**config.mk**
```make
export PLATFORM = asap7
export DESIGN_NAME = l2_arbiter
export DESIGN_NICKNAME = d
export VERILOG_FILES = /design/src/rtl/l2_arbiter.sv
export SDC_FILE = /design/constraint.sdc
export NUM_CORES = 1
export LEC_CHECK = 0
export ABC_AREA = 0
export ABC_CLOCK_PERIOD_IN_PS = 255
export BUFFER_PORTS_ARGS = -buffer_cell BUFx3_ASAP7_75t_R
export CORE_AREA = 1.2 1.2 24.1 24.3
export CORNER = BC
export DETAILED_ROUTE_END_ITERATION = 16
export DIE_AREA = 0 0 25.3 25.5
export GPL_TIMING_DRIVEN = 0
export SYNTH_ARGS = -nofsm -noshare
export SYNTH_HDL_FRONTEND = slang
export SYNTH_SLANG_ARGS = --single-unit
```
**constraint.sdc**
```tcl
# times in ps, capacitances in fF
create_clock -name clk -period 255 [get_ports clk]
set_input_delay 12.75 -clock clk [delete_from_list [all_inputs] [get_ports clk]]
set_output_delay 12.75 -clock clk [all_outputs]
set_load 3 [all_outputs]
```
**src/rtl/l2_arbiter.sv**
```systemverilog
// rtl/l2_arbiter.sv - two-port round-robin arbiter sharing the L2 port between I-cache and D-cache
module l2_arbiter #(
  parameter int width      = 128,
  parameter int addr_width = 16,
  parameter int cnt_width  = 16
) (
  input  logic                  clk,
  input  logic                  reset,
  input  logic                  icache_pmem_read,
  input  logic [addr_width-1:0] icache_pmem_address,
  output logic [width-1:0]      icache_pmem_rdata,
  output logic                  icache_pmem_resp,
  input  logic                  dcache_pmem_read,
  input  logic                  dcache_pmem_write,
  input  logic [addr_width-1:0] dcache_pmem_address,
  input  logic [width-1:0]      dcache_pmem_wdata,
  output logic [width-1:0]      dcache_pmem_rdata,
  output logic                  dcache_pmem_resp,
  output logic                  l2_read,
  output logic                  l2_write,
  output logic [addr_width-1:0] l2_address,
  output logic [width-1:0]      l2_wdata,
  input  logic [width-1:0]      l2_rdata,
  input  logic                  l2_resp,
  output logic                  last_grant,
  output logic [cnt_width-1:0]  icache_grant_count,
  output logic [cnt_width-1:0]  dcache_grant_count
);

  localparam logic [1:0] IDLE    = 2'd0;
  localparam logic [1:0] SERVE_I = 2'd1;
  localparam logic [1:0] SERVE_D = 2'd2;

  localparam logic [cnt_width-1:0] cnt_max = {cnt_width{1'b1}};
  localparam logic [cnt_width-1:0] cnt_one = cnt_width'(1);

  logic [1:0] state;
  logic [1:0] next_state;
  logic       i_req;
  logic       d_req;

  assign i_req = icache_pmem_read;
  assign d_req = dcache_pmem_read | dcache_pmem_write;

  // Line data is broadcast to both L1s; only the resp pulse qualifies it.
  assign icache_pmem_rdata = l2_rdata;
  assign dcache_pmem_rdata = l2_rdata;

  // Arbitrate in IDLE (ties go to the port not served last); hold a grant until l2_resp
  always_comb begin
    next_state = state;
    case (state)
      IDLE: begin
        if (i_req && d_req) begin
          next_state = last_grant ? SERVE_I : SERVE_D;
        end else if (i_req) begin
          next_state = SERVE_I;
        end else if (d_req) begin
          next_state = SERVE_D;
        end
      end
      SERVE_I, SERVE_D: begin
        if (l2_resp) begin
          next_state = IDLE;
        end
      end
      default: next_state = IDLE;
    endcase
  end

  // Steer the granted port's operands onto the L2 port and route l2_resp back to it
  always_comb begin
    l2_read          = 1'b0;
    l2_write         = 1'b0;
    l2_address       = '0;
    l2_wdata         = '0;
    icache_pmem_resp = 1'b0;
    dcache_pmem_resp = 1'b0;
    case (state)
      SERVE_I: begin
        l2_read          = 1'b1;
        l2_address       = icache_pmem_address;
        icache_pmem_resp = l2_resp;
      end
      SERVE_D: begin
        // Simultaneous read and write is illegal; read wins.
        l2_read          = dcache_pmem_read;
        l2_write         = dcache_pmem_write & ~dcache_pmem_read;
        l2_address       = dcache_pmem_address;
        l2_wdata         = dcache_pmem_wdata;
        dcache_pmem_resp = l2_resp;
      end
      default: ;
    endcase
  end

  // State, round-robin history and saturating per-port completion counters
  always_ff @(posedge clk) begin
    if (reset) begin
      state              <= IDLE;
      last_grant         <= 1'b0;
      icache_grant_count <= '0;
      dcache_grant_count <= '0;
    end else begin
      state <= next_state;
      if (state == SERVE_I && l2_resp) begin
        last_grant <= 1'b0;
        if (icache_grant_count != cnt_max) begin
          icache_grant_count <= icache_grant_count + cnt_one;
        end
      end
      if (state == SERVE_D && l2_resp) begin
        last_grant <= 1'b1;
        if (dcache_grant_count != cnt_max) begin
          dcache_grant_count <= dcache_grant_count + cnt_one;
        end
      end
    end
  end

endmodule

```
=== Word-level counts from Yosys, hierarchy flattened ===
Index checks and enable logic that the tools add are counted.

* Eq/ne operators: 6
* $add $sub $neg: 2
* Reduce and logical (&&, ||, !) cells: 9
* Muxes and demuxes: 14
* Bitwise gates (word level): 3

{| class="wikitable"
|+ Operator list
! cell !! count
|-
| $mux W128 || 1
|-
| $add A16 B1 Y16 const B || 2
|-
| $ne A16 B16 Y1 const B || 2
|-
| $pmux W16 S2 || 1
|-
| $mux W2 || 5
|-
| $reduce_and A2 Y1 || 3
|-
| $mux W1 || 5
|-
| $ne A4 B4 Y1 const B || 1
|-
| $pmux W2 S2 || 1
|-
| $logic_and A1 B1 Y1 || 3
|-
| $eq A2 B1 Y1 const B || 1
|-
| $eq A2 B2 Y1 const B || 1
|-
| $logic_not A2 Y1 || 1
|-
| $ne A2 B2 Y1 const B || 1
|-
| $pmux W1 S2 || 1
|-
| $reduce_bool A2 Y1 || 1
|-
| $reduce_or A2 Y1 || 1
|-
| $and A1 B1 Y1 || 1
|-
| $not A1 Y1 || 1
|-
| $or A1 B1 Y1 || 1
|}

* Input bits: 294
* Output and inout port bits: 437
* Register bits after elaboration: 35

=== Logic depth before layout (Yosys ltp) ===
Gate-level depths: netlist (run 1).

* Depth after elaboration: 5
* Gate-level depth with buffers: 7
* Mapped depth without buffers: 6

=== Worst setup path after synthesis (run 1) ===
OpenSTA, ideal clock, no wires.

* Path kind: reg2reg
* Start point: register icache_grant_count[0]
* End point: register icache_grant_count[14]
* Library setup time: 14.9 ps
* Path slack: 44.2 ps
* Cell stages (with the launch flop): 6
* Data required time: 240.1 ps
* Buffers on the path: 0
* Clock period less this slack: 210.8 ps
* Arrival: 195.9 ps
* Cells stage by stage: DFFHQNx1 > OR4x1 > OR5x2 > OR5x1 > XNOR2x1 > AND2x4

* Cells in the longest elaborated chain, start to end: 2

{| class="wikitable"
|+ RTL lines
! element !! line !! RTL
|-
| start: declaration || 26 || <nowiki>output logic [cnt_width-1:0] icache_grant_count,</nowiki>
|-
| start signal: assignment || 109 || <nowiki>icache_grant_count <= icache_grant_count + cnt_one;</nowiki>
|-
| branches (longest 2 deep; another with $add A16 B1 Y16) || n/a ||
|}

Several ways; the timed one is not identified.
A chain may end at the register's enable or synchronous reset.

=== Worst setup path in the final report (run 1) ===
* Start point: register state[1]
* End point: output l2_wdata[97]

* Cells in the longest elaborated chain, start to end: 2

{| class="wikitable"
|+ RTL lines
! element !! line !! RTL
|-
| start: declaration || 37 || <nowiki>logic [1:0] state;</nowiki>
|-
| start signal: assignment || 105 || <nowiki>state <= next_state;</nowiki>
|-
| $eq A2 B2 Y1 || 79 || <nowiki>case (state)</nowiki>
|-
| $mux W128 || 79 ||
|-
| end: declaration || 22 || <nowiki>output logic [width-1:0] l2_wdata,</nowiki>
|}

No other way between the ends.

==> impl_metrics.toml, run 1 <==
[outcome]
status = "completed"

[cts]
cts_buffer_depth = 2
cts-root-buf = "BUFx8"
post_cts_resized = 0
cts.reportedPaths.clkPinSlew_ps = 11
h-tree-depth = 2
insertion_delay_ps = 36
postCtsSetupBuffers = 0
cts_hold_buf = 2
cts-buffers-inserted = 5
cts_tree = "done"
cts_sinks = 35

[place]
globalplace.congestion = 0.627
post-dp-hpwl_mm = 4.07
io_buffer_count = 601

[synth]
synth_top_area_share_pct = 35.0
synth_cells = 644
yosysSeqAreaShare_pct = 16.9
synth_area_um2 = 60.4
ys_warn_count = 1
yosysTopAreaCell = "BUFx2"
ys_top_cells_by_area = "BUFx2 (35%), AND3x1 (20%), DFFHQNx1 (17%)"
synthDistinctLibCells = 26
synthArstFlopShare_pct = 0
syn_avg_cell_area_um2 = 0.0938
synth_fp_nets = 938
ys_ff_latch = 35
synth_ff_type = "DFFHQNx1"

[sta]
slew_violations = 0
final_hold_viol_count = 0
tightest_slew_ps = 59.1
rsz0062_at_grt = "false"
fin_tns_setup_ps = 0
layout_min_cycle_time_ps = 224
fin_skew_ps = 1.51
setup_viol = 0
slew_headroom_pct = 81.5
timing.fmax_ghz = 4.46
period_share_pct = 87.9

[flow_run]
cap_violations = 0

[routing]
num_vias = 8411
routed_via_density = 5.90
first_pass_iters = 4
drtIter0Drc = 148
postRouteAntennaNets = 0
wirelength_mm = 4.35
wire_per_inst_um = 3.05
drcViolationCount = 0

[cells_and_area]
fill_cells = 2295
diodes = 0
syn2layout_area_growth_pct = 97.7
finalNetCount = 1548
final_layout_size_suffix_gt1_share_pct = 75.3

[grt]
grt_pass1_wl_mm = 5.71
grt_max_degree = 12
grt_overflow = 0
first_global_vias = 8053
track_usage_pct = 7.50

[power_and_ir_drop]
max-vdd-ir-drop_mv = 2.93
power.density_nw_per_um2 = 9610
leakagePower_nw = 82.4
p_int_mw = 0.730
p_seq_share_pct = 18.8
p_sw_share_pct = 36.4
power_frac_comb_pct = 63.3
clockPowerShare_pct = 17.8
switchingPower_mw = 0.417
finalPower_mw = 1.15

[floorplanning]
die_h_um = 25.5
die_area_um2 = 645
coreArea_um2 = 524
rows = 85
die_w_um = 25.3
io_pins = 731
start_util_pct = 11.5

[worst_setup_path]
critPathArrivalTime_ps = 212
cp-end-kind = "output port"
path_class = "reg -> out"
critPathLaunchType = "flip-flop"
path_max_fanout = 10
required_ps = 242

[min_path]
hold_path.class = "in -> reg"
-- power groups by stage --
stage | clock (mW) | combinational, mW | sequential [mW]
global route | 0.214 | 0.754 | 0.216
global placement | 0 | 0.733 | 0.222
finish | 0.205 | 0.727 | 0.216
CTS | 0.206 | 0.736 | 0.216
detailed placement | 0 | 0.734 | 0.222
floorplan | 0 | 0.370 | 0.221
-- placed cells by master, fill, tap and decap left out, drive strengths merged --
cell,count
BUF,901
AND3,138
INV,45
DFFHQN,35
OR4,19
AO22,16
OAI21,13
OR3,12
AND2,12
OA211,9
XNOR2,9
NOR2,8
OA21,7
OR2,6
NAND2,6
AO21,5
OR5,4
AOI21,3
AND4,3
NOR3,3
AO32,1
-- registers in the layout, summed over array words and instances, names as in the netlist --
name                count
state                   2
icache_grant_count     16
last_grant              1
dcache_grant_count     16
-- worst paths after layout --
path / endpoint / slack [ps] / from / cells after the start
worst min-delay path: state[0] / 3 / icache_pmem_read / 3
worst max register to register: dcache_grant_count[6] / 35 / state[0] / 7
worst max-delay path: l2_wdata[97] / 31 / state[1] / 5
worst min register to register: state[0] / 46 / state[1] / 1
-- layout make-up --
type	count	area [um^2]	area share [%]
repair buffers	603	52.7	44.2
multi-input cells	274	26.9	22.6
plain buffers	291	21.3	17.8
flip-flops and latches	35	10.2	8.55
well taps	170	4.96	4.15
inverters	44	1.94	1.62
clock buffers	7	1.22	1.03
clock inverters	1	0.0729	0.0611
-- stage by stage --
stage | instance area [um^2] | setup slack [ps] | util, % | cells | hold slack [ps]
floorplan | 60.4 | 44.2 | - | 644 | 18.3
CTS | 119 | 25.6 | 22.8 | 1425 | 2.57
finish | 119 | 30.7 | 22.8 | 1425 | 3.07
global route | 119 | 18.0 | 22.8 | 1425 | 2.17
global placement | 118 | 27.8 | 22.5 | 1415 | 30.9
detailed placement | 118 | 28.0 | 22.5 | 1415 | 31.1
-- cell usage after synthesis, drive strengths merged (6+ instances only) --
master  count
OR3        12
INV        44
NOR2        8
AND2       12
AO22       16
XNOR2       9
BUF       291
OR4        19
DFFHQN     35
OAI21      13
OA211       9
OA21        7
AND3      138
NAND2       6
OR2         6
-- worst max-delay path: stages (launching register included) --
cell	delay, ps
DFFHQNx1	46
INVx1	25
BUFx2	30
BUFx2	27
AND3x1	23
BUFx3	18
-- per-layer routing --
metal	vias up	global-route usage [%]	wire length, um
M1	3103	-	-
M4	467	6.21	763
M2	3893	13.4	1350
M3	948	13.2	1690
M7	-	0	0
M6	0	0	0
M5	0	4.54	548
-- logic make-up after synthesis --
kind of cell / after synthesis / synth area share (%)
AND/OR/NAND/NOR: 211 / 31.8
XOR/XNOR: 9 / 2.44
flip-flops: 35 / 16.9
buffers and inverters: 335 / 38.5
AO/OA/AOI/OAI: 54 / 10.4
No activity file was read; power rests on OpenSTA's default activity.
==> run 2, diff against run 1 <==
- ABC_CLOCK_PERIOD_IN_PS: 255 -> 190
- CORE_AREA: 1.2 1.2 24.1 24.3 -> 1.2 1.2 23.8 24
- DIE_AREA: 0 0 25.3 25.5 -> 0 0 25 25.2
- clock period: 255 -> 190 ps (I/O delays scaled with it)
==> run 2 against run 1 <==
Compared with the run above: the run now ends with setup timing unresolved; non-clock buffer count increased by 32; sequential cell count stayed put; core utilization grew 2.0 points; combinational power increased by 43%; critical path type is now reg -> reg; hold slack got worse by 1.7 ps; clock skew shrank 0.077 ps; sequential share of layout area down 0.27 points; highest routed layer is now M6; total power grew 38%.
==> impl_metrics.toml, run 2 (synthesized netlist as in run 1, its figures left out) <==
[sta]
timing.fmax_ghz = 5.22
slew_headroom_pct = 87.6
period_share_pct = 101
timing.final.ws_setup_ps = -1.40
rsz0062_at_grt = "true"
final_hold_viol_count = 0
fin_skew_ps = 1.44
timing.hold.ws_ps = 1.38
slew_violations = 0
setup_viol = 2
layout_min_cycle_time_ps = 191
tightest_slew_ps = 39.7

[worst_setup_path]
cp-end-kind = "flip-flop"
critPathLaunchType = "flip-flop"
required_ps = 219
path_class = "reg -> reg"
r2r_cells = 7
critPathArrivalTime_ps = 220
path_max_fanout = 5

[place]
dp_slack_ps = -28.2
globalplace.congestion = 0.686
io_buffer_count = 601
post-dp-hpwl_mm = 4.09

[grt]
grt_max_degree = 18
first_global_vias = 8103
grt_pass1_wl_mm = 5.80
track_usage_pct = 7.79
grt_overflow = 0

[cells_and_area]
final_layout_size_suffix_gt1_share_pct = 77.2
mostFrequentLayoutCells = "BUFx3 (639), BUFx2 (263), AND3x1 (138)"
finalNetCount = 1580
final_common_cell = "BUFx3"
reg.largest.list = "dcache_grant_count: 16 flops, icache_grant_count: 16 flops, state: 2 flops"
syn2layout_area_growth_pct = 107
diodes = 0

[outcome]
violations = "setup timing"
status = "finished, violations left"

[cts]
cts_tree = "done"
insertion_delay_ps = 36
cts_buffer_depth = 2
cts-buffers-inserted = 5
cts_sinks = 35
h-tree-depth = 2
cts-root-buf = "BUFx8"
cts.reportedPaths.clkPinSlew_ps = 11

[min_path]
hold_depth = 3
hold_path.class = "in -> reg"

[routing]
drtIter0Drc = 60
routed_via_density = 5.97
wire_per_inst_um = 3.06
num_vias = 8681
drcViolationCount = 0
postRouteAntennaNets = 0
first_pass_iters = 4
wirelength_mm = 4.44

[floorplanning]
rows = 83
coreArea_um2 = 505
die_h_um = 25.2
die_w_um = 25
start_util_pct = 12.0
io_pins = 731
die_area_um2 = 630

[power_and_ir_drop]
power.density_nw_per_um2 = 12600
max-vdd-ir-drop_mv = 3.70
leakagePower_nw = 91.7

[flow_run]
cap_violations = 0
## run 2: cell count changes in the layout (fill, tap and decap cells not counted), sizes merged
cell  previous run  this run
BUF            901       934
INV             45        44
## run 2: per-layer routing
metal  up-vias  wire length (um)  global-route usage [%]
M4         448               978                    8.09
M1        3167                 -                       -
M6           0                 3                       0
M2        4008              1190                    12.3
M5           4               618                    5.88
M7           -                 0                       0
M3        1054              1650                    13.1
## run 2: layout make-up
cell class | count | area (um^2)
Buffer | 290 | 23.6
Clock buffer | 8 | 1.18
Fill cell | 2261 | 380
Inverter | 44 | 2.00
Multi-Input combinational cell | 274 | 27.1
Sequential cell | 35 | 10.3
Tap cell | 166 | 4.84
Timing Repair Buffer | 636 | 55.8
## run 2: critical path: stages (launching register included)
cell and delay (ps):
DFFHQNx1 42, INVx2 15, BUFx3 17, OR3x1 26, INVx2 14, AND4x2 33, XNOR2x2 23, AND2x2 14
## run 2: final timing paths
check | start | end | slack, ps
max | state[1] | icache_grant_count[2] | -1
min | icache_pmem_read | state[0] | 1
max reg2reg | state[1] | icache_grant_count[2] | -1
min reg2reg | icache_grant_count[15] | icache_grant_count[15] | 49
## run 2: timing repair
item / 4_1_cts / 5_1_grt
gates resized for setup: 35 / 59
pin swaps: 9 / 13
endpoints found under the setup margin: 152 / 140
hold endpoints to repair: 7 / 0
hold buffers: 2 / 0
setup buffers: 20 / 13
gates cloned: 0 / 0
## run 2: through the flow
stage	power [mW]	TNS [ps]	utilization, %	cell area (um^2)	std cells
detailed placement	1.28	-322	23.4	118	1411
CTS	1.54	-3.95	24.1	122	1440
global placement	1.28	-334	23.4	118	1411
finish	1.58	-2.20	24.7	125	1453
floorplan	0.794	-94.3	-	60.5	644
global route	1.63	-250	24.7	125	1453
## run 2: power breakdown
| group | internal (mW) | switching [mW] | leakage [nW] |
|---|---|---|---|
| Clock | 0.151 | 0.0998 | 0.979 |
| Combinational | 0.579 | 0.460 | 84.6 |
| Sequential | 0.284 | 0.00406 | 6.17 |
| Total | 1.01 | 0.563 | 91.7 |
==> run 3, diff against run 2 <==
- MAX_ROUTING_LAYER: not set -> M5
==> run 3 against run 2 <==
Compared with the run above: the run still ends with setup timing unresolved; clock skew up 0.10 ps; wire length is 0.43% higher; final cell count about the same; first-iteration DRC count up 12%; largest cell class unchanged; highest routed layer is now M5.
==> impl_metrics.toml, run 3 (synthesized netlist as in run 1, its figures left out) <==
[sta]
timing.final.ws_setup_ps = -0.506
final_hold_viol_count = 0
period_share_pct = 100
tightest_slew_ps = 39.5
rsz0062_at_grt = "true"
fin_skew_ps = 1.54
layout_min_cycle_time_ps = 191
fin_tns_setup_ps = -0.642
slew_headroom_pct = 87.6
setup_viol = 2
timing.fmax_ghz = 5.25
slew_violations = 0

[routing]
routed_via_density = 5.89
postRouteAntennaNets = 0
wire_per_inst_um = 3.07
drcViolationCount = 0
wirelength_mm = 4.46
num_vias = 8548
drtIter0Drc = 67
first_pass_iters = 4

[worst_setup_path]
critPathArrivalTime_ps = 218
cpPeakStageDelay_ps = 47
r2r_cells = 6
path_cells = "OR4x1 > OR5x2 > BUFx6f > OR3x1 > NAND2x1 > AND3x1"
rr_startpoint = "icache_grant_count[4]"
cp_num_cells = 6
path_max_fanout = 5
crit_slowest_cell = "OR5x2"
reg2reg_to = "icache_grant_count[12]"
path_class = "reg -> reg"
critPathLaunchType = "flip-flop"
rrSetupSlack_ps = -0.5
required_ps = 218
cp-end-kind = "flip-flop"
crit_family = "simple AND/OR/NAND/NOR gates"
path_buf_inv = 1

[power_and_ir_drop]
p_seq_share_pct = 18.4
switchingPower_mw = 0.563
finalPower_mw = 1.57
power_frac_comb_pct = 65.6
max-vdd-ir-drop_mv = 3.70
p_int_mw = 1.00
p_sw_share_pct = 35.9
power.density_nw_per_um2 = 12600
clockPowerShare_pct = 16.0
leakagePower_nw = 91.3

[place]
io_buffer_count = 601
place_area_um2 = 118
post-dp-hpwl_mm = 4.09
place_inst = 1411
globalplace.congestion = 0.793

[cells_and_area]
final_layout_size_suffix_gt1_share_pct = 77.1
final_common_cell = "BUFx3"
fill_cells = 2271
reg.largest.list = "dcache_grant_count: 16 flops, icache_grant_count: 16 flops, state: 2 flops"
syn2layout_area_growth_pct = 106
mostFrequentLayoutCells = "BUFx3 (636), BUFx2 (263), AND3x1 (138)"
final_cell_area_um2 = 124
finalNetCount = 1579
diodes = 0
final_cells = 1452

[outcome]
violations = "setup timing"
status = "finished, violations left"

[min_path]
hold_depth = 3
worstHoldStart = "icache_pmem_read"
hold_path.class = "in -> reg"
whs_endpoint = "state[0]"

[cts]
cts_sinks = 35
cts_buffer_depth = 2
cts_tree = "done"
cts-root-buf = "BUFx8"
insertion_delay_ps = 36
h-tree-depth = 2
cts-buffers-inserted = 5
cts.reportedPaths.clkPinSlew_ps = 11

[flow_run]
cap_violations = 0

[grt]
first_global_vias = 8112
grt_max_degree = 18
track_usage_pct = 10.1
grt_pass1_wl_mm = 5.80
grt_overflow = 0

[floorplanning]
coreArea_um2 = 505
start_util_pct = 12.0
io_pins = 731
die_w_um = 25
die_h_um = 25.2
rows = 83
die_area_um2 = 630
-- run 3: worst min-delay path: stages --
cell	delay, ps
BUFx3	11
AO21x1	14
AND4x1	12
-- run 3: worst max-delay path by stage --
stage / end / start
final: icache_grant_count[12] / icache_grant_count[4]
after floorplan: icache_grant_count[14] / icache_grant_count[0]
after CTS: icache_grant_count[12] / icache_grant_count[4]
after global placement: dcache_grant_count[6] / dcache_grant_count[1]
after global routing: icache_grant_count[12] / icache_grant_count[4]
after detailed placement: icache_grant_count[14] / icache_grant_count[0]
-- run 3: what timing repair did --
action                                  CTS  global route
hold endpoints to repair                  7             0
pin swaps                                 9            13
hold buffers                              2             0
setup buffers                            20            11
cloned                                    0             1
endpoints found under the setup margin  152           140
resized for setup                        35            54
-- run 3: power groups by stage --
stage                     Clock (mW)  Combinational (mW)  Sequential [mW]
final                          0.251                1.03            0.288
after CTS                      0.252                1.00            0.288
after floorplan                    0               0.497            0.297
after global placement             0               0.979            0.298
after global routing           0.261                1.07            0.289
after detailed placement           0               0.981            0.298
-- run 3: metrics by stage --
step	hold slack (ps)	utilization, %	setup slack (ps)
final	1.52	24.7	-0.506
after global routing	1.77	24.7	-6.62
after CTS	1.30	24.1	-1.39
after detailed placement	29.1	23.4	-28.2
after global placement	29.2	23.4	-27.3
after floorplan	16.4	-	-17.9
-- run 3: area by class of cell --
type / instances / area [um^2] / share of cell area [%]
clock buffers: 8 / 1.18 / 0.949
well taps: 166 / 4.84 / 3.89
flip-flops and latches: 35 / 10.3 / 8.31
repair buffers: 635 / 55.7 / 44.8
plain buffers: 290 / 23.2 / 18.7
multi-input cells: 274 / 27.1 / 21.8
inverters: 44 / 2.01 / 1.62
-- run 3: metal layers --
layer | routed length, um | part of all wire, % | track usage, %
M4 | 902 | 20 | 7.06
M7 | 0 | 0 | -
M3 | 1650 | 37 | 13.0
M2 | 1280 | 29 | 13.3
M5 | 620 | 14 | 6.00
M6 | 0 | 0 | -
